File: src/rtl/instr_fetch_stage_pkg.sv
// Shared definitions for the instruction-fetch stage: FSM encoding and fetch constants.
package instr_fetch_stage_pkg;

    typedef enum logic [1:0] {
        ST_BOOT = 2'd0,
        ST_RUN  = 2'd1,
        ST_HALT = 2'd2
    } fetch_state_e;

    localparam int unsigned DATA_WIDTH_DEF = 32;
    localparam logic [31:0] TEXT_BASE_DEF  = 32'h0040_0000;
    localparam logic [31:0] NOP_INSTR      = 32'h0000_0000;
    localparam int unsigned PC_STEP        = 4;

endpackage

File: src/rtl/instr_fetch_stage_if_id_reg.sv
// IF/ID pipeline register: bubble has priority over load; neither asserted means hold.
module instr_fetch_stage_if_id_reg
    import instr_fetch_stage_pkg::*;
#(
    parameter int unsigned DATA_WIDTH = DATA_WIDTH_DEF
) (
    input  logic                  clk,
    input  logic                  rst_n,
    input  logic                  load,
    input  logic                  bubble,
    input  logic [DATA_WIDTH-1:0] instr_d,
    input  logic [DATA_WIDTH-1:0] pc_d,
    output logic [DATA_WIDTH-1:0] instr_q,
    output logic [DATA_WIDTH-1:0] pc_q,
    output logic [DATA_WIDTH-1:0] pc_plus4_q,
    output logic                  valid_q
);

    localparam logic [DATA_WIDTH-1:0] STEP = DATA_WIDTH'(PC_STEP);
    localparam logic [DATA_WIDTH-1:0] NOP  = DATA_WIDTH'(NOP_INSTR);

    // Bubble keeps the PC fields; only instr and valid are squashed.
    always_ff @(posedge clk or negedge rst_n) begin
        if (!rst_n) begin
            instr_q    <= '0;
            pc_q       <= '0;
            pc_plus4_q <= '0;
            valid_q    <= 1'b0;
        end else if (bubble) begin
            instr_q    <= NOP;
            valid_q    <= 1'b0;
        end else if (load) begin
            instr_q    <= instr_d;
            pc_q       <= pc_d;
            pc_plus4_q <= pc_d + STEP;
            valid_q    <= 1'b1;
        end
    end

endmodule

File: src/rtl/instr_fetch_stage.sv
// Instruction-fetch stage: PC, fetch FSM, range halt and redirect handling.
// Optional misaligned-redirect fault enabled by defining FETCH_ALIGN_CHECK_EN.
module instr_fetch_stage
    import instr_fetch_stage_pkg::*;
#(
    parameter int unsigned           DATA_WIDTH = DATA_WIDTH_DEF,
    parameter logic [DATA_WIDTH-1:0] TEXT_BASE  = DATA_WIDTH'(TEXT_BASE_DEF),
    parameter int unsigned           IMEM_WORDS = 1024
) (
    input  logic                  clk,
    input  logic                  rst_n,
    input  logic                  stall,
    input  logic                  flush,
    input  logic                  redirect_valid,
    input  logic [DATA_WIDTH-1:0] redirect_pc,
    output logic [DATA_WIDTH-1:0] imem_addr,
    input  logic [DATA_WIDTH-1:0] imem_rd,
    output logic [DATA_WIDTH-1:0] if_id_instr,
    output logic [DATA_WIDTH-1:0] if_id_pc,
    output logic [DATA_WIDTH-1:0] if_id_pc_plus4,
    output logic                  if_id_valid,
    output logic                  halted,
    output logic                  fetch_fault
);

    localparam logic [DATA_WIDTH-1:0] STEP       = DATA_WIDTH'(PC_STEP);
    localparam logic [DATA_WIDTH-1:0] ALIGN_MASK = ~DATA_WIDTH'(PC_STEP - 1);
    localparam logic [DATA_WIDTH-1:0] TEXT_LAST  =
        TEXT_BASE + DATA_WIDTH'(PC_STEP * IMEM_WORDS - PC_STEP);

    fetch_state_e          state_q;
    fetch_state_e          state_d;
    logic [DATA_WIDTH-1:0] pc_q;
    logic [DATA_WIDTH-1:0] pc_d;
    logic [DATA_WIDTH-1:0] pc_next_seq;
    logic [DATA_WIDTH-1:0] redir_tgt;
    logic                  pc_in_range;
    logic                  tgt_in_range;
    logic                  redir_misaligned;
    logic                  ifid_load;
    logic                  ifid_bubble;
    logic                  halted_d;
    logic                  fault_d;
    logic                  fault_q;

    assign imem_addr    = pc_q;
    assign pc_next_seq  = pc_q + STEP;
    assign redir_tgt    = redirect_pc & ALIGN_MASK;
    assign pc_in_range  = (pc_q >= TEXT_BASE) && (pc_q <= TEXT_LAST);
    assign tgt_in_range = (redir_tgt >= TEXT_BASE) && (redir_tgt <= TEXT_LAST);
    assign fetch_fault  = fault_q;

`ifdef FETCH_ALIGN_CHECK_EN
    assign redir_misaligned = |redirect_pc[1:0];
`else
    assign redir_misaligned = 1'b0;
`endif

    // State register
    always_ff @(posedge clk or negedge rst_n) begin
        if (!rst_n) begin
            state_q <= ST_BOOT;
        end else begin
            state_q <= state_d;
        end
    end

    // Next-state logic
    always_comb begin
        state_d = state_q;
        case (state_q)
            ST_BOOT: state_d = ST_RUN;
            ST_RUN: begin
                if (redirect_valid) begin
                    if (redir_misaligned) state_d = ST_HALT;
                end else if (!pc_in_range) begin
                    state_d = ST_HALT;
                end
            end
            ST_HALT: begin
                if (redirect_valid && !redir_misaligned && tgt_in_range) state_d = ST_RUN;
            end
            default: state_d = ST_BOOT;
        endcase
    end

    // Datapath controls: redirect beats range check, which beats flush, then stall
    always_comb begin
        pc_d        = pc_q;
        ifid_load   = 1'b0;
        ifid_bubble = 1'b0;
        halted_d    = halted;
        fault_d     = fault_q;
        case (state_q)
            ST_RUN: begin
                if (redirect_valid) begin
                    ifid_bubble = 1'b1;
                    if (redir_misaligned) begin
                        fault_d  = 1'b1;
                        halted_d = 1'b1;
                    end else begin
                        pc_d = redir_tgt;
                    end
                end else if (!pc_in_range) begin
                    ifid_bubble = 1'b1;
                    halted_d    = 1'b1;
                end else if (flush) begin
                    ifid_bubble = 1'b1;
                    if (!stall) pc_d = pc_next_seq;
                end else if (!stall) begin
                    ifid_load = 1'b1;
                    pc_d      = pc_next_seq;
                end
            end
            ST_HALT: begin
                if (redirect_valid) begin
                    if (redir_misaligned) begin
                        fault_d = 1'b1;
                    end else if (tgt_in_range) begin
                        pc_d     = redir_tgt;
                        halted_d = 1'b0;
                    end
                end
            end
            default: ;
        endcase
    end

    // PC and status registers
    always_ff @(posedge clk or negedge rst_n) begin
        if (!rst_n) begin
            pc_q    <= TEXT_BASE;
            halted  <= 1'b0;
            fault_q <= 1'b0;
        end else begin
            pc_q    <= pc_d;
            halted  <= halted_d;
            fault_q <= fault_d;
        end
    end

    instr_fetch_stage_if_id_reg #(
        .DATA_WIDTH (DATA_WIDTH)
    ) u_if_id_reg (
        .clk        (clk),
        .rst_n      (rst_n),
        .load       (ifid_load),
        .bubble     (ifid_bubble),
        .instr_d    (imem_rd),
        .pc_d       (pc_q),
        .instr_q    (if_id_instr),
        .pc_q       (if_id_pc),
        .pc_plus4_q (if_id_pc_plus4),
        .valid_q    (if_id_valid)
    );

endmodule

File: config.mk
export PLATFORM = asap7
export DESIGN_NAME = instr_fetch_stage
export DESIGN_NICKNAME = d
export VERILOG_FILES = /design/src/rtl/instr_fetch_stage_pkg.sv /design/src/rtl/instr_fetch_stage_if_id_reg.sv /design/src/rtl/instr_fetch_stage.sv
export SDC_FILE = /design/constraint.sdc
export NUM_CORES = 1
export LEC_CHECK = 0
export BUFFER_PORTS_ARGS = -buffer_cell BUFx4_ASAP7_75t_R
export CAP_MARGIN = 30
export CORE_MARGIN = 1.5
export CORE_UTILIZATION = 45
export CORNER = TC
export DETAILED_ROUTE_END_ITERATION = 7
export PLACE_DENSITY = 0.72
export SETUP_SLACK_MARGIN = 15.0
export SLEW_MARGIN = 25
export SYNTH_ARGS = -nofsm -noshare
export SYNTH_HDL_FRONTEND = slang
export SYNTH_SLANG_ARGS = --single-unit
File: constraint.sdc
# times in ps, capacitances in fF
create_clock -name clk -period 410 [get_ports clk]
set_input_delay 123 -clock clk [delete_from_list [all_inputs] [get_ports clk]]
set_output_delay 123 -clock clk [all_outputs]
set_load 5 [all_outputs]
File: asap7_excerpts/config.mk
# From asap7/config.mk (excerpt)
# The design's config.mk overrides what is set with ?=.
export DONT_USE_CELLS          = *x1p*_ASAP7* *xp*_ASAP7*
export DONT_USE_CELLS          += SDF* ICG*
export IO_PLACER_H             ?= M4
export IO_PLACER_V             ?= M5
export PLACE_DENSITY ?= 0.60
export MIN_ROUTING_LAYER       ?= M2
export MIN_CLK_ROUTING_LAYER   ?= M4
export MAX_ROUTING_LAYER       ?= M7
File: asap7_excerpts/tech.lef
# From asap7/lef/asap7_tech_1x_201209.lef (excerpt)
LAYER M2
  TYPE ROUTING ;
  DIRECTION HORIZONTAL ;
  WIDTH 0.018 ;
  PITCH 0.045 0.036 ;
END M2
LAYER M3
  TYPE ROUTING ;
  DIRECTION VERTICAL ;
  PITCH 0.036 ;
  WIDTH 0.018 ;
END M3
LAYER M4
  TYPE ROUTING ;
  DIRECTION HORIZONTAL ;
  PITCH 0.048 ;
  WIDTH 0.024 ;
END M4
LAYER M5
  TYPE ROUTING ;
  DIRECTION VERTICAL ;
  PITCH 0.048 ;
  WIDTH 0.024 ;
END M5
LAYER M6
  TYPE ROUTING ;
  DIRECTION HORIZONTAL ;
  PITCH 0.064 ;
  WIDTH 0.032 ;
END M6
LAYER M7
  TYPE ROUTING ;
  DIRECTION VERTICAL ;
  PITCH 0.064 ;
  WIDTH 0.032 ;
  TYPE ROUTING ;
  DIRECTION VERTICAL ;
END M7
# From asap7/lef/asap7sc7p5t_28_R_1x_220121a.lef (excerpt)
SITE asap7sc7p5t
  CLASS CORE ;
  SIZE 0.054 BY 0.270 ;
END asap7sc7p5t
File: asap7_excerpts/setRC.tcl
# From asap7/setRC.tcl (excerpt)
# Resistance in kohm and capacitance in fF, per um of wire. Final timing uses extracted values instead.
set_layer_rc -layer M2 -resistance 4.62311E-02 -capacitance 1.84542E-01
set_layer_rc -layer M3 -resistance 3.63251E-02 -capacitance 1.53955E-01
set_layer_rc -layer M4 -resistance 2.03083E-02 -capacitance 1.89434E-01
set_layer_rc -layer M5 -resistance 1.93005E-02 -capacitance 1.71593E-01
set_layer_rc -layer M6 -resistance 1.18619E-02 -capacitance 1.76146E-01
set_layer_rc -layer M7 -resistance 1.25311E-02 -capacitance 1.47030E-01
set_wire_rc -signal -resistance 3.23151E-02 -capacitance 1.73323E-01
set_wire_rc -clock -resistance 5.13971E-02 -capacitance 1.44549E-01
File: asap7_excerpts/cells.lib
/* Excerpt of the cell library that the flow read, with its values unchanged. It holds, for a
   selection of cell families, the type with the most instances after synthesis of the first run.
   Some cells of the worst setup path after synthesis of the first run are included. Some of that
   path's arcs have their delay table, in full. Where several tables fit an arc's edges, the slowest
   sets its delay; tables that set no delay on this path are left out. All files have the units and
   conditions of the first. Other cells, attributes and tables are omitted. */
/* asap7/lib/NLDM/asap7sc7p5t_AO_RVT_TT_nldm_211120.lib.gz */
library (asap7sc7p5t_AO_RVT_TT_nldm_211120) {
  delay_model : table_lookup;
  capacitive_load_unit (1,ff);
  leakage_power_unit : "1pW";
  time_unit : "1ps";
  voltage_unit : "1V";
  nom_temperature : 25;
  nom_voltage : 0.7;
  operating_conditions (PVT_0P7V_25C) {
    process : 1;
    temperature : 25;
    voltage : 0.7;
  }
  lu_table_template (delay_template_7x7_x1) {
    variable_1 : input_net_transition;
    variable_2 : total_output_net_capacitance;
  }
  cell (AO21x1_ASAP7_75t_R) {
    area : 0.08748;
    leakage_power () {
      value : 121.333;
    }
    pin (Y) {
      direction : output;
      function : "(A1 * A2) + (B)";
      timing () {
        related_pin : "B";
        timing_sense : positive_unate;
        timing_type : combinational;
        when : "(!A1 * A2)";
        cell_fall (delay_template_7x7_x1) {
          index_1 ("5, 10, 20, 40, 80, 160, 320");
          index_2 ("0.72, 1.44, 2.88, 5.76, 11.52, 23.04, 46.08");
          values ( \
            "20.81, 23.8612, 29.1279, 38.7999, 57.5879, 94.9455, 169.559", \
            "22.0584, 25.1099, 30.3734, 40.0511, 58.8442, 96.2096, 170.819", \
            "24.6174, 27.6486, 32.9208, 42.6057, 61.4042, 98.7667, 173.379", \
            "28.9417, 32.0751, 37.433, 47.1668, 65.987, 103.329, 177.942", \
            "35.149, 38.4277, 43.9538, 53.8348, 72.8262, 110.203, 184.794", \
            "44.1108, 47.6239, 53.3742, 63.4855, 82.4563, 120.003, 194.66", \
            "57.3373, 61.3034, 67.5283, 77.9373, 96.9572, 134.506, 209.271" \
          );
        }
      }
    }
    pin (A1) {
      direction : input;
      capacitance : 0.556025;
      rise_capacitance : 0.556025;
      fall_capacitance : 0.547479;
    }
    pin (A2) {
      direction : input;
      capacitance : 0.57002;
      rise_capacitance : 0.57002;
      fall_capacitance : 0.56961;
    }
    pin (B) {
      direction : input;
      capacitance : 0.570737;
      rise_capacitance : 0.56451;
      fall_capacitance : 0.570737;
    }
  }
}
/* asap7/lib/NLDM/asap7sc7p5t_INVBUF_RVT_TT_nldm_220122.lib.gz */
library (asap7sc7p5t_INVBUF_RVT_TT_nldm_211120) {
  cell (INVx1_ASAP7_75t_R) {
    area : 0.04374;
    leakage_power () {
      value : 51.1588;
    }
    pin (Y) {
      direction : output;
      function : "!A";
    }
    pin (A) {
      direction : input;
      capacitance : 0.619928;
      rise_capacitance : 0.619928;
      fall_capacitance : 0.619647;
    }
  }
}
/* asap7/lib/NLDM/asap7sc7p5t_SEQ_RVT_TT_nldm_220123.lib */
library (asap7sc7p5t_SEQ_RVT_TT_nldm_220123) {
  cell (DFFASRHQNx1_ASAP7_75t_R) {
    area : 0.37908;
    leakage_power () {
      value : 288.555;
    }
    pin (QN) {
      direction : output;
      function : "IQN";
    }
    pin (CLK) {
      direction : input;
      capacitance : 0.462899;
      rise_capacitance : 0.462899;
      fall_capacitance : 0.461096;
    }
    pin (D) {
      direction : input;
      capacitance : 0.561679;
      rise_capacitance : 0.561679;
      fall_capacitance : 0.558755;
    }
    pin (RESETN) {
      direction : input;
      capacitance : 0.73979;
      rise_capacitance : 0.73979;
      fall_capacitance : 0.737324;
    }
    pin (SETN) {
      direction : input;
      capacitance : 1.07945;
      rise_capacitance : 1.07724;
      fall_capacitance : 1.07945;
    }
    ff (IQN,IQNN) {
      clear : "!SETN";
      clocked_on : "CLK";
      next_state : "!D";
      preset : "!RESETN";
    }
  }
}
/* asap7/lib/NLDM/asap7sc7p5t_SIMPLE_RVT_TT_nldm_211120.lib.gz */
library (asap7sc7p5t_SIMPLE_RVT_TT_nldm_211120) {
  lu_table_template (delay_template_7x7_x1) {
    variable_1 : input_net_transition;
    variable_2 : total_output_net_capacitance;
  }
  cell (NOR3x2_ASAP7_75t_R) {
    area : 0.2916;
    pin (Y) {
      direction : output;
      function : "(!A * !B * !C)";
      timing () {
        related_pin : "C";
        timing_sense : negative_unate;
        timing_type : combinational;
        cell_rise (delay_template_7x7_x1) {
          index_1 ("5, 10, 20, 40, 80, 160, 320");
          index_2 ("1.44, 2.88, 5.76, 11.52, 23.04, 46.08, 92.16");
          values ( \
            "12.25, 15.1724, 20.9265, 32.3426, 55.1275, 100.612, 191.582", \
            "13.7097, 16.6431, 22.4165, 33.8504, 56.6273, 102.135, 193.109", \
            "15.9975, 19.035, 24.8371, 36.2898, 59.1034, 104.605, 195.559", \
            "19.0341, 22.4728, 28.8302, 40.5325, 63.308, 108.853, 199.869", \
            "22.8087, 26.9339, 34.3221, 47.3751, 71.1116, 116.78, 207.833", \
            "26.4453, 31.983, 41.2857, 57.0135, 84.0632, 131.96, 223.193", \
            "28.2067, 35.9803, 48.9857, 69.3658, 102.296, 157.346, 253.647" \
          );
        }
      }
    }
    pin (A) {
      direction : input;
      capacitance : 2.66285;
      rise_capacitance : 2.66285;
      fall_capacitance : 2.65501;
    }
    pin (B) {
      direction : input;
      capacitance : 2.60414;
      rise_capacitance : 2.50222;
      fall_capacitance : 2.60414;
    }
    pin (C) {
      direction : input;
      capacitance : 2.40228;
      rise_capacitance : 2.28919;
      fall_capacitance : 2.40228;
    }
  }
}
# Word-level counts from Yosys, hierarchy flattened
# Index checks and enable logic that the tools add are counted.
[word_totals]
out_inout_bits = 131
inputBits = 69
reg_bits = 132
[classes]
reduce_logical = 10
addsub = 1
n_bitwise = 1
n_eq_ne = 9
n_lt_le_gt_ge = 4
n_mux = 28
[op_table]
columns = ["op", "n"]
rows = [
  ["two-way mux 32 bit", 7],
  ["greater-or-equal comparator 32 x 23 -> 1 bit (second input constant)", 2],
  ["less-or-equal comparator 32 x 23 -> 1 bit (second input constant)", 2],
  ["case mux 32 bit (2 select lines)", 1],
  ["adder 32 x 3 -> 32 bit (second input constant)", 1],
  ["two-way mux 1 bit", 15],
  ["!= test 2 bit (second input constant)", 5],
  ["AND reduction 5 bit", 2],
  ["two-way mux 2 bit", 3],
  ["!= test 3 bit (second input constant)", 2],
  ["case mux 2 bit (3 select lines)", 1],
  ["nonzero test 2 bit", 2],
  ["logical AND 1 bit", 3],
  ["AND reduction 3 bit", 1],
  ["equality test 2 x 1 -> 1 bit (second input constant)", 1],
  ["equality test 2 bit (second input constant)", 1],
  ["zero test 2 bit", 1],
  ["case mux 1 bit (2 select lines)", 1],
  ["AND reduction 2 bit", 1],
  ["NOT 1 bit", 1],
]

# Longest topological paths before layout
# Gate-level depths: netlist of the first run.
[logic_depth]
depth_word = 7
depth_mapped = 7
depth_no_buf = 6

# Cells and area by module
# A second synthesis of the first run with hierarchy kept.
[hier_totals]
cells_unflattened = 781
area_unflattened_um2 = 108.519
[modules_own_cells]
columns = ["module", "n_inst", "area_per_inst_um2", "seq_area_each_um2", "cells_per_inst"]
rows = [
  ["instr_fetch_stage_if_id_reg", 1, 73.090, 36.013, 507],
  ["instr_fetch_stage", 1, 35.429, 12.510, 274],
]

# Worst setup path before layout of the first run
# Ideal clock, no wire load.
[synth_path]
path_type = "input to register"
startpoint = "input port redirect_pc[23]"
endpoint = "register pc_q[12] (netlist: imem_addr[12])"
n_path_buf = 1
t_required_ps = 381.5
path_stages = 7
arrival_ps = 328.9
slack_ps = 52.7
path_cell_list = "OR4x1 > OR5x1 > NOR3x2 > AOI21x1 > BUFx3 > AO21x1 > AOI22x1"
[synth_between]
elab_chain_cells = 4
[synth_rtl]
columns = ["element", "line", "text"]
rows = [
  ["from (decl)", "instr_fetch_stage.sv:15", "input logic [DATA_WIDTH-1:0] redirect_pc,"],
  ["greater-or-equal comparator 32 x 23 -> 1 bit / less-or-equal comparator 32 x 23 -> 1 bit (equally long branches)", "instr_fetch_stage.sv:50", "assign tgt_in_range = (redir_tgt >= TEXT_BASE) && (redir_tgt <= TEXT_LAST);"],
  ["logical AND 1 bit (*)", "instr_fetch_stage.sv:50", ""],
  ["!= test 2 bit (no source line) (*)", "--", ""],
  ["AND reduction 5 bit (no source line) (*)", "--", ""],
  ["to (signal assigned)", "instr_fetch_stage.sv:136", "pc_q <= pc_d;"],
  ["to (decl)", "instr_fetch_stage.sv:33", "logic [DATA_WIDTH-1:0] pc_q;"],
]
# Every way passes the cells marked *; elsewhere a longest branch is shown, timed or not.
# A chain may end at the register's enable or synchronous reset.

# Worst setup path after layout of the first run
[layout_path]
startpoint = "register pc_q[2] (netlist: imem_addr[2])"
endpoint = "output port imem_addr[2]"
[layout_lines]
columns = ["element", "line", "text"]
rows = [
  ["to (decl)", "instr_fetch_stage.sv:16", "output logic [DATA_WIDTH-1:0] imem_addr,"],
]
# No word-level cell between the ends.

# Cells and area after synthesis of the first run, for the excerpt's cell types
[synth_cells_by_type]
columns = ["lib_cell", "n", "area_um2"]
rows = [
  ["INVx1", 130, 5.686],
  ["DFFASRHQNx1", 126, 47.764],
  ["AO21x1", 45, 3.937],
  ["NOR3x2", 1, 0.292],
  ["other types (32)", 257, 27.950],
  ["all cells", 559, 85.628],
]

# Worst setup path after synthesis of the first run, arc by arc
# Ideal clock, no wire load.
[synth_launch]
path_type = "input to register"
port_arrival_ps = 123.0
[synth_path_arcs]
columns = ["lib_cell", "arc", "edge_in_out", "input_slew_ps", "fanout", "load_fF", "arc_delay_ps"]
rows = [
  ["OR4x1", "D->Y", "fall->fall", 0.0, 1, 0.51, 34.4],
  ["OR5x1", "E->Y", "fall->fall", 12.5, 1, 2.40, 56.4],
  ["NOR3x2", "C->Y", "fall->rise", 28.3, 5, 3.32, 21.4],
  ["AOI21x1", "A1->Y", "rise->fall", 26.3, 5, 3.51, 22.9],
  ["BUFx3", "A->Y", "fall->fall", 29.8, 10, 6.09, 31.5],
  ["AO21x1", "B->Y", "fall->fall", 18.6, 1, 0.98, 25.3],
  ["AOI22x1", "B1->Y", "fall->rise", 12.0, 1, 0.56, 13.9],
]
[synth_path_end]
arrival_ps = 328.9
t_required_ps = 381.5
slack_ps = 52.7

==> reports/results.txt, run 1 <==
# DRC: 0
Ys flop type: DFFASRHQNx1
Chip Height: 16.8 um
Yosys warnings: 1
Hold Crit Class: in -> async
Setup TNS: 0 ps
Max Clk Rate: 2790 MHz
Reg2Reg Setup Slack: 52 ps
Worst Setup Start Kind: flip-flop
Reg2reg path depth: 5
Postcts setup bufs: 0
Area growth from synthesis to layout: 36.6%
Reg-to-reg startpoint: imem_addr[12]
Status: finished, final reports clean
Gate count after technology mapping: 559
Post-synth ARST share: 100%
GPL Wtd Cong: 0.564
Final Hold Fails: 0
Starting Density: 46.1%
Most common cell after layout, fill and taps aside: BUFx4
Buf+Inv Stages, Crit Path: 2
Hold slack: 56.9 ps
Gr ovfl total: 0
Relative slew slack: 54.8%
Syn_area_per_cell: 0.153 um^2
Tmin final: 359 ps
CTS resizes: 0
Pins over their slew limit: 0
Fraction of layout cells with a size suffix above 1: 38.8%
Final setup viols: 0
R2r endpoint: u_if_id_reg.instr_q[10]
Input/output buffers: 190
Via count: 6413
Vias/cell: 6.47
Worst-skew pair later-pin latency: 83 ps
Sequential cell area: 47.8 um^2
DR iter-0 viols: 132
Final #Nets: 947
Die area: 282 um^2
Worst path depth: 2
Yosys cell types: 36
Sinks on Clock Net: 126
Global Route Usage Sum: 9.05%
Post-synth top area share: 55.8%
Area taken by multi-input logic gates: 28.4 um^2
Slew at the pin closest to its max-slew limit: 145 ps
CTS tree: built
Worst-path clk slew: 15 ps
Max-cap check violation count: 0
Largest area contributor in the netlist: DFFASRHQNx1
Inserted Clock Buffers: 17
H-Tree Depth: 4
Most frequent cells in the layout: 191 x BUFx4, 130 x INVx1, 126 x DFFASRHQNx1, 126 x TIEHIx1, 45 x AO21x1
Max incr delay on CP: 82 ps
Dpl hpwl: 1650 um
Yosys reg bits: 126
Root buffer selected by CTS: BUFx4
CP Capture Type: output pin
Core area: 186 um^2
Crit path cell chain: INVx1 > BUFx4
Share of the clock period used by the worst path: 87.6%
Top Family by Delay on Critical Path: flip-flops
Synthesized cell area: 85.6 um^2
Cell Pwr Density: 10000 nW/um^2
Ant. Diodes: 0
RSZ-0062 raised after global routing: false
Drt pass-1 iters: 3
Dpl cell area: 112 um^2
Wire length per cell: 2.13 um
Slowest CP cell: DFFASRHQNx1
Setup Crit Path Kind: reg -> out
P_leak: 101 nW
Total Routed Length: 2110 um
Hold_buf cts: 0
Sequential cell area fraction in the yosys report: 55.8%
Vias in the first global route: 5964
Row cnt: 50
Leading post-synthesis cells by cell area: DFFASRHQNx1 56%, INVx1 6.6%, AO21x1 4.6%, AO32x2 4.6%, AND2x4 2.9%
# fillers: 997
Dpl ws: 15.3 ps
Total power draw: 1.17 mW
Largest net degree at the start of global routing: 49
Peak supply drop: 0.00350 V
Critical path peak fanout: 7
Buffer depth of the longest clock path: 2
Global-route wire length before repair: 3270 um
Arr. time, crit path: 236 ps
Final instance area: 117 um^2
Setup ws final: 51.0 ps
Required time of the critical path: 287 ps
Fin Clk Skew: 5.66 ps
IO Pins: 200
Die X: 16.8 um
ANT nets after route: 0
## stage by stage
step,std cells,util (%)
floorplan,690,-
global placement,959,60.1
detailed placement,959,60.1
CTS,991,62.9
global route,991,62.9
finish,991,62.9
## worst register-to-register path: stages (launching register included)
cell	delay, ps
DFFASRHQNx1	83
AND4x1	38
AND5x1	50
AND4x2	47
AO21x2	63
AO32x2	58
## routing by layer
metal	routed length [um]	up-vias	track usage, %	share of wire (%)
M6	0	0	0	0
M7	0	-	0	0
M1	-	2329	-	-
M5	89	0	2.78	4.2
M3	1030	453	18.0	49
M4	236	114	3.46	11
M2	755	3517	20.1	36
## sequential cells by signal, indices dropped and copies added, names as in the netlist
signal and count:
u_if_id_reg.valid_q 1, u_if_id_reg.instr_q 32, imem_addr 30, u_if_id_reg.pc_plus4_q 30
state_q 2, halted 1, u_if_id_reg.pc_q 30
## worst max path at each step
stage / from / slack [ps] / endpoint
global route: imem_addr[2] / 42 / imem_addr[2]
detailed placement: redirect_pc[24] / 15 / imem_addr[4]
CTS: imem_addr[12] / 51 / imem_addr[12]
finish: imem_addr[2] / 51 / imem_addr[2]
floorplan: redirect_pc[23] / 53 / imem_addr[12]
global placement: redirect_pc[24] / 17 / imem_addr[2]
## Yosys cell counts (all sizes together) (3+ instances only)
master,n
OR3,21
AND3,19
AO32,33
INV,130
OAI22,4
BUF,38
NOR2,3
AOI21,4
NAND2,9
OR5,4
OR2,7
DFFASRHQN,126
AND2,44
AOI22,16
OA21,16
OR4,8
OAI21,14
AND4,4
AO21,47
## cell type report
type                            instances  share of cell area [%]
Tap cell                              100                    2.49
Timing Repair Buffer                  207                    18.2
Clock inverter                         11                    1.02
Multi-Input combinational cell        263                    24.2
Inverter                              130                    4.86
Clock buffer                           21                    3.42
Tie cell                              133                    4.97
Sequential cell                       126                    40.8
## cells by family after synthesis
group / synth area share (%)
compound gates: 18.2
xor+xnor: 0.596
buf+inv: 11.0
flops: 55.8
other cells: 0.102
simple gates: 14.3
## power breakdown
| group | leakage, nW | switching, mW | internal (mW) |
|---|---|---|---|
| clock | 7.05 | 0.157 | 0.212 |
| sequential | 19.1 | 0.0658 | 0.310 |
| combinational | 74.7 | 0.248 | 0.178 |
| total | 101 | 0.471 | 0.700 |
Note: power is estimated with default switching activity, not from simulation.
==> run 2, diff against run 1 <==
--- a/config.mk
+++ b/config.mk
@@ -8,10 +8,10 @@
 export BUFFER_PORTS_ARGS = -buffer_cell BUFx4_ASAP7_75t_R
 export CAP_MARGIN = 30
 export CORE_MARGIN = 1.5
-export CORE_UTILIZATION = 45
+export CORE_UTILIZATION = 53
 export CORNER = TC
 export DETAILED_ROUTE_END_ITERATION = 7
-export PLACE_DENSITY = 0.72
+export PLACE_DENSITY = 0.82
 export SETUP_SLACK_MARGIN = 15.0
 export SLEW_MARGIN = 25
 export SYNTH_ARGS = -nofsm -noshare
==> constraint.sdc (replaced) <==
# times in ps, capacitances in fF
create_clock -name clk -period 370 [get_ports clk]
set_input_delay 111 -clock clk [delete_from_list [all_inputs] [get_ports clk]]
set_output_delay 111 -clock clk [all_outputs]
set_load 5 [all_outputs]
==> reports/results.txt, run 2 (synthesis gave the netlist of run 1 again) <==
Status: finished, final reports clean
Root buffer selected by CTS: BUFx4
DR iter-0 viols: 215
Buf+Inv Stages, Crit Path: 3
Gr ovfl total: 0
Fin Clk Skew: 5.16 ps
Top Family by Delay on Critical Path: buffers and inverters
Wire length per cell: 2.10 um
Peak supply drop: 0.00457 V
Worst-skew pair later-pin latency: 82 ps
Final #Nets: 966
Crit path cell chain: BUFx3 > INVx1 > BUFx4
H-Tree Depth: 4
Max Clk Rate: 2940 MHz
Chip Height: 15.7 um
Die X: 15.7 um
Most common cell after layout, fill and taps aside: BUFx4
Setup Crit Path Kind: reg -> out
Required time of the critical path: 259 ps
Drt pass-1 iters: 4
Core area: 158 um^2
Top Usage Layer GRT: M2
Row cnt: 46
M3 Use GR: 20.6%
Buffer depth of the longest clock path: 2
Slowest CP cell: DFFASRHQNx1
P_leak: 103 nW
M4 Usage GRT: 3.66%
Dpl hpwl: 1630 um
# DRC: 0
Relative slew slack: 59.5%
Critical path peak fanout: 4
Max incr delay on CP: 67 ps
Share of the clock period used by the worst path: 92.1%
Via count: 6589
ANT nets after route: 0
Final core occ: 75.0%
Setup TNS: 0 ps
Max FFs per register: 32
RSZ-0062 raised after global routing: false
Fraction of layout cells with a size suffix above 1: 40.0%
Global-route wire length before repair: 3230 um
Slew at the pin closest to its max-slew limit: 130 ps
CTS tree: built
Sinks on Clock Net: 126
Die area: 247 um^2
Vias in the first global route: 6081
Pins over their slew limit: 0
Arr. time, crit path: 230 ps
Worst Setup Start Kind: flip-flop
M2 Resource Use GR: 22.7%
Tmin final: 341 ps
IO Pins: 200
Hold Crit Class: in -> async
Biggest register: u_if_id_reg.instr_q
Max-cap check violation count: 0
CP Capture Type: output pin
Area growth from synthesis to layout: 38.0%
Worst-path clk slew: 15 ps
Total Routed Length: 2100 um
Largest net degree at the start of global routing: 49
Postcts setup bufs: 0
Vias/cell: 6.58
Starting Density: 54.3%
GPL Wtd Cong: 0.576
Input/output buffers: 190
Cell Pwr Density: 11300 nW/um^2
Inserted Clock Buffers: 17
Most frequent cells in the layout: 191 x BUFx4, 130 x INVx1, 126 x DFFASRHQNx1, 126 x TIEHIx1, 45 x AO21x1
Ant. Diodes: 0
Final setup viols: 0
Final Hold Fails: 0
Global Route Usage Sum: 10.2%
## run 2: metal layers
metal,wire (um),vias to the layer above
M4,262,116
M2,723,3526
M3,1030,575
M6,0,0
M1,-,2372
M5,90,0
M7,0,-
## run 2: final timing paths
check,startpoint,to,cells after the start,slack [ps]
setup / recovery,imem_addr[12],imem_addr[12],3,29
hold / removal,rst_n,u_if_id_reg.pc_q[27],1,46
setup reg to reg,imem_addr[3],imem_addr[15],6,32
hold reg to reg,u_if_id_reg.pc_plus4_q[7],u_if_id_reg.pc_plus4_q[7],1,58
max in group asynchronous,rst_n,u_if_id_reg.pc_q[17],2,219
min in group clk,u_if_id_reg.pc_plus4_q[7],u_if_id_reg.pc_plus4_q[7],1,58
## run 2: per-stage QoR
stage / area, um^2 / cells / worst slack, ps / hold WS [ps] / power (mW)
2_1_floorplan: 91.4 / 690 / 24.7 / 54.8 / 0.756
3_3_place_gp: 113 / 969 / -3.31 / 56.8 / 0.913
3_5_place_dp: 113 / 969 / -4.32 / 57.9 / 0.921
4_1_cts: 118 / 1000 / 15.3 / 45.7 / 1.33
5_1_grt: 118 / 1001 / 17.6 / 40.9 / 1.37
6_report: 118 / 1001 / 29.4 / 45.6 / 1.33
## run 2: layout make-up
cell class | count | area [um^2]
inverter | 130 | 5.69
sequential | 126 | 47.8
tie | 133 | 5.82
clock buffer | 20 | 3.95
tap | 92 | 2.68
multi-input combinational | 264 | 28.5
clock inverter | 11 | 1.01
fill | 760 | 39.4
timing repair buffer | 225 | 22.8
## run 2: worst reg2reg max path, stage delays in order, from the launching register on
cell and delay, ps:
DFFASRHQNx1 78, OR3x1 62, OR3x1 48, OR4x1 52
AO21x1 31, BUFx6f 26, AOI22x1 20
## run 2: report_power, final
| part | switching [mW] | internal, mW | total (mW) | leakage, nW |
|---|---|---|---|---|
| clock network | 0.174 | 0.235 | 0.409 | 7.09 |
| logic | 0.299 | 0.222 | 0.521 | 77.3 |
| registers | 0.0562 | 0.344 | 0.400 | 19.1 |
| total | 0.529 | 0.800 | 1.33 | 103 |
## run 2: repair_timing
action / CTS / global route
gates resized for setup: 0 / 1
setup endpoints to repair: 0 / 32
hold buffers: 0 / 0
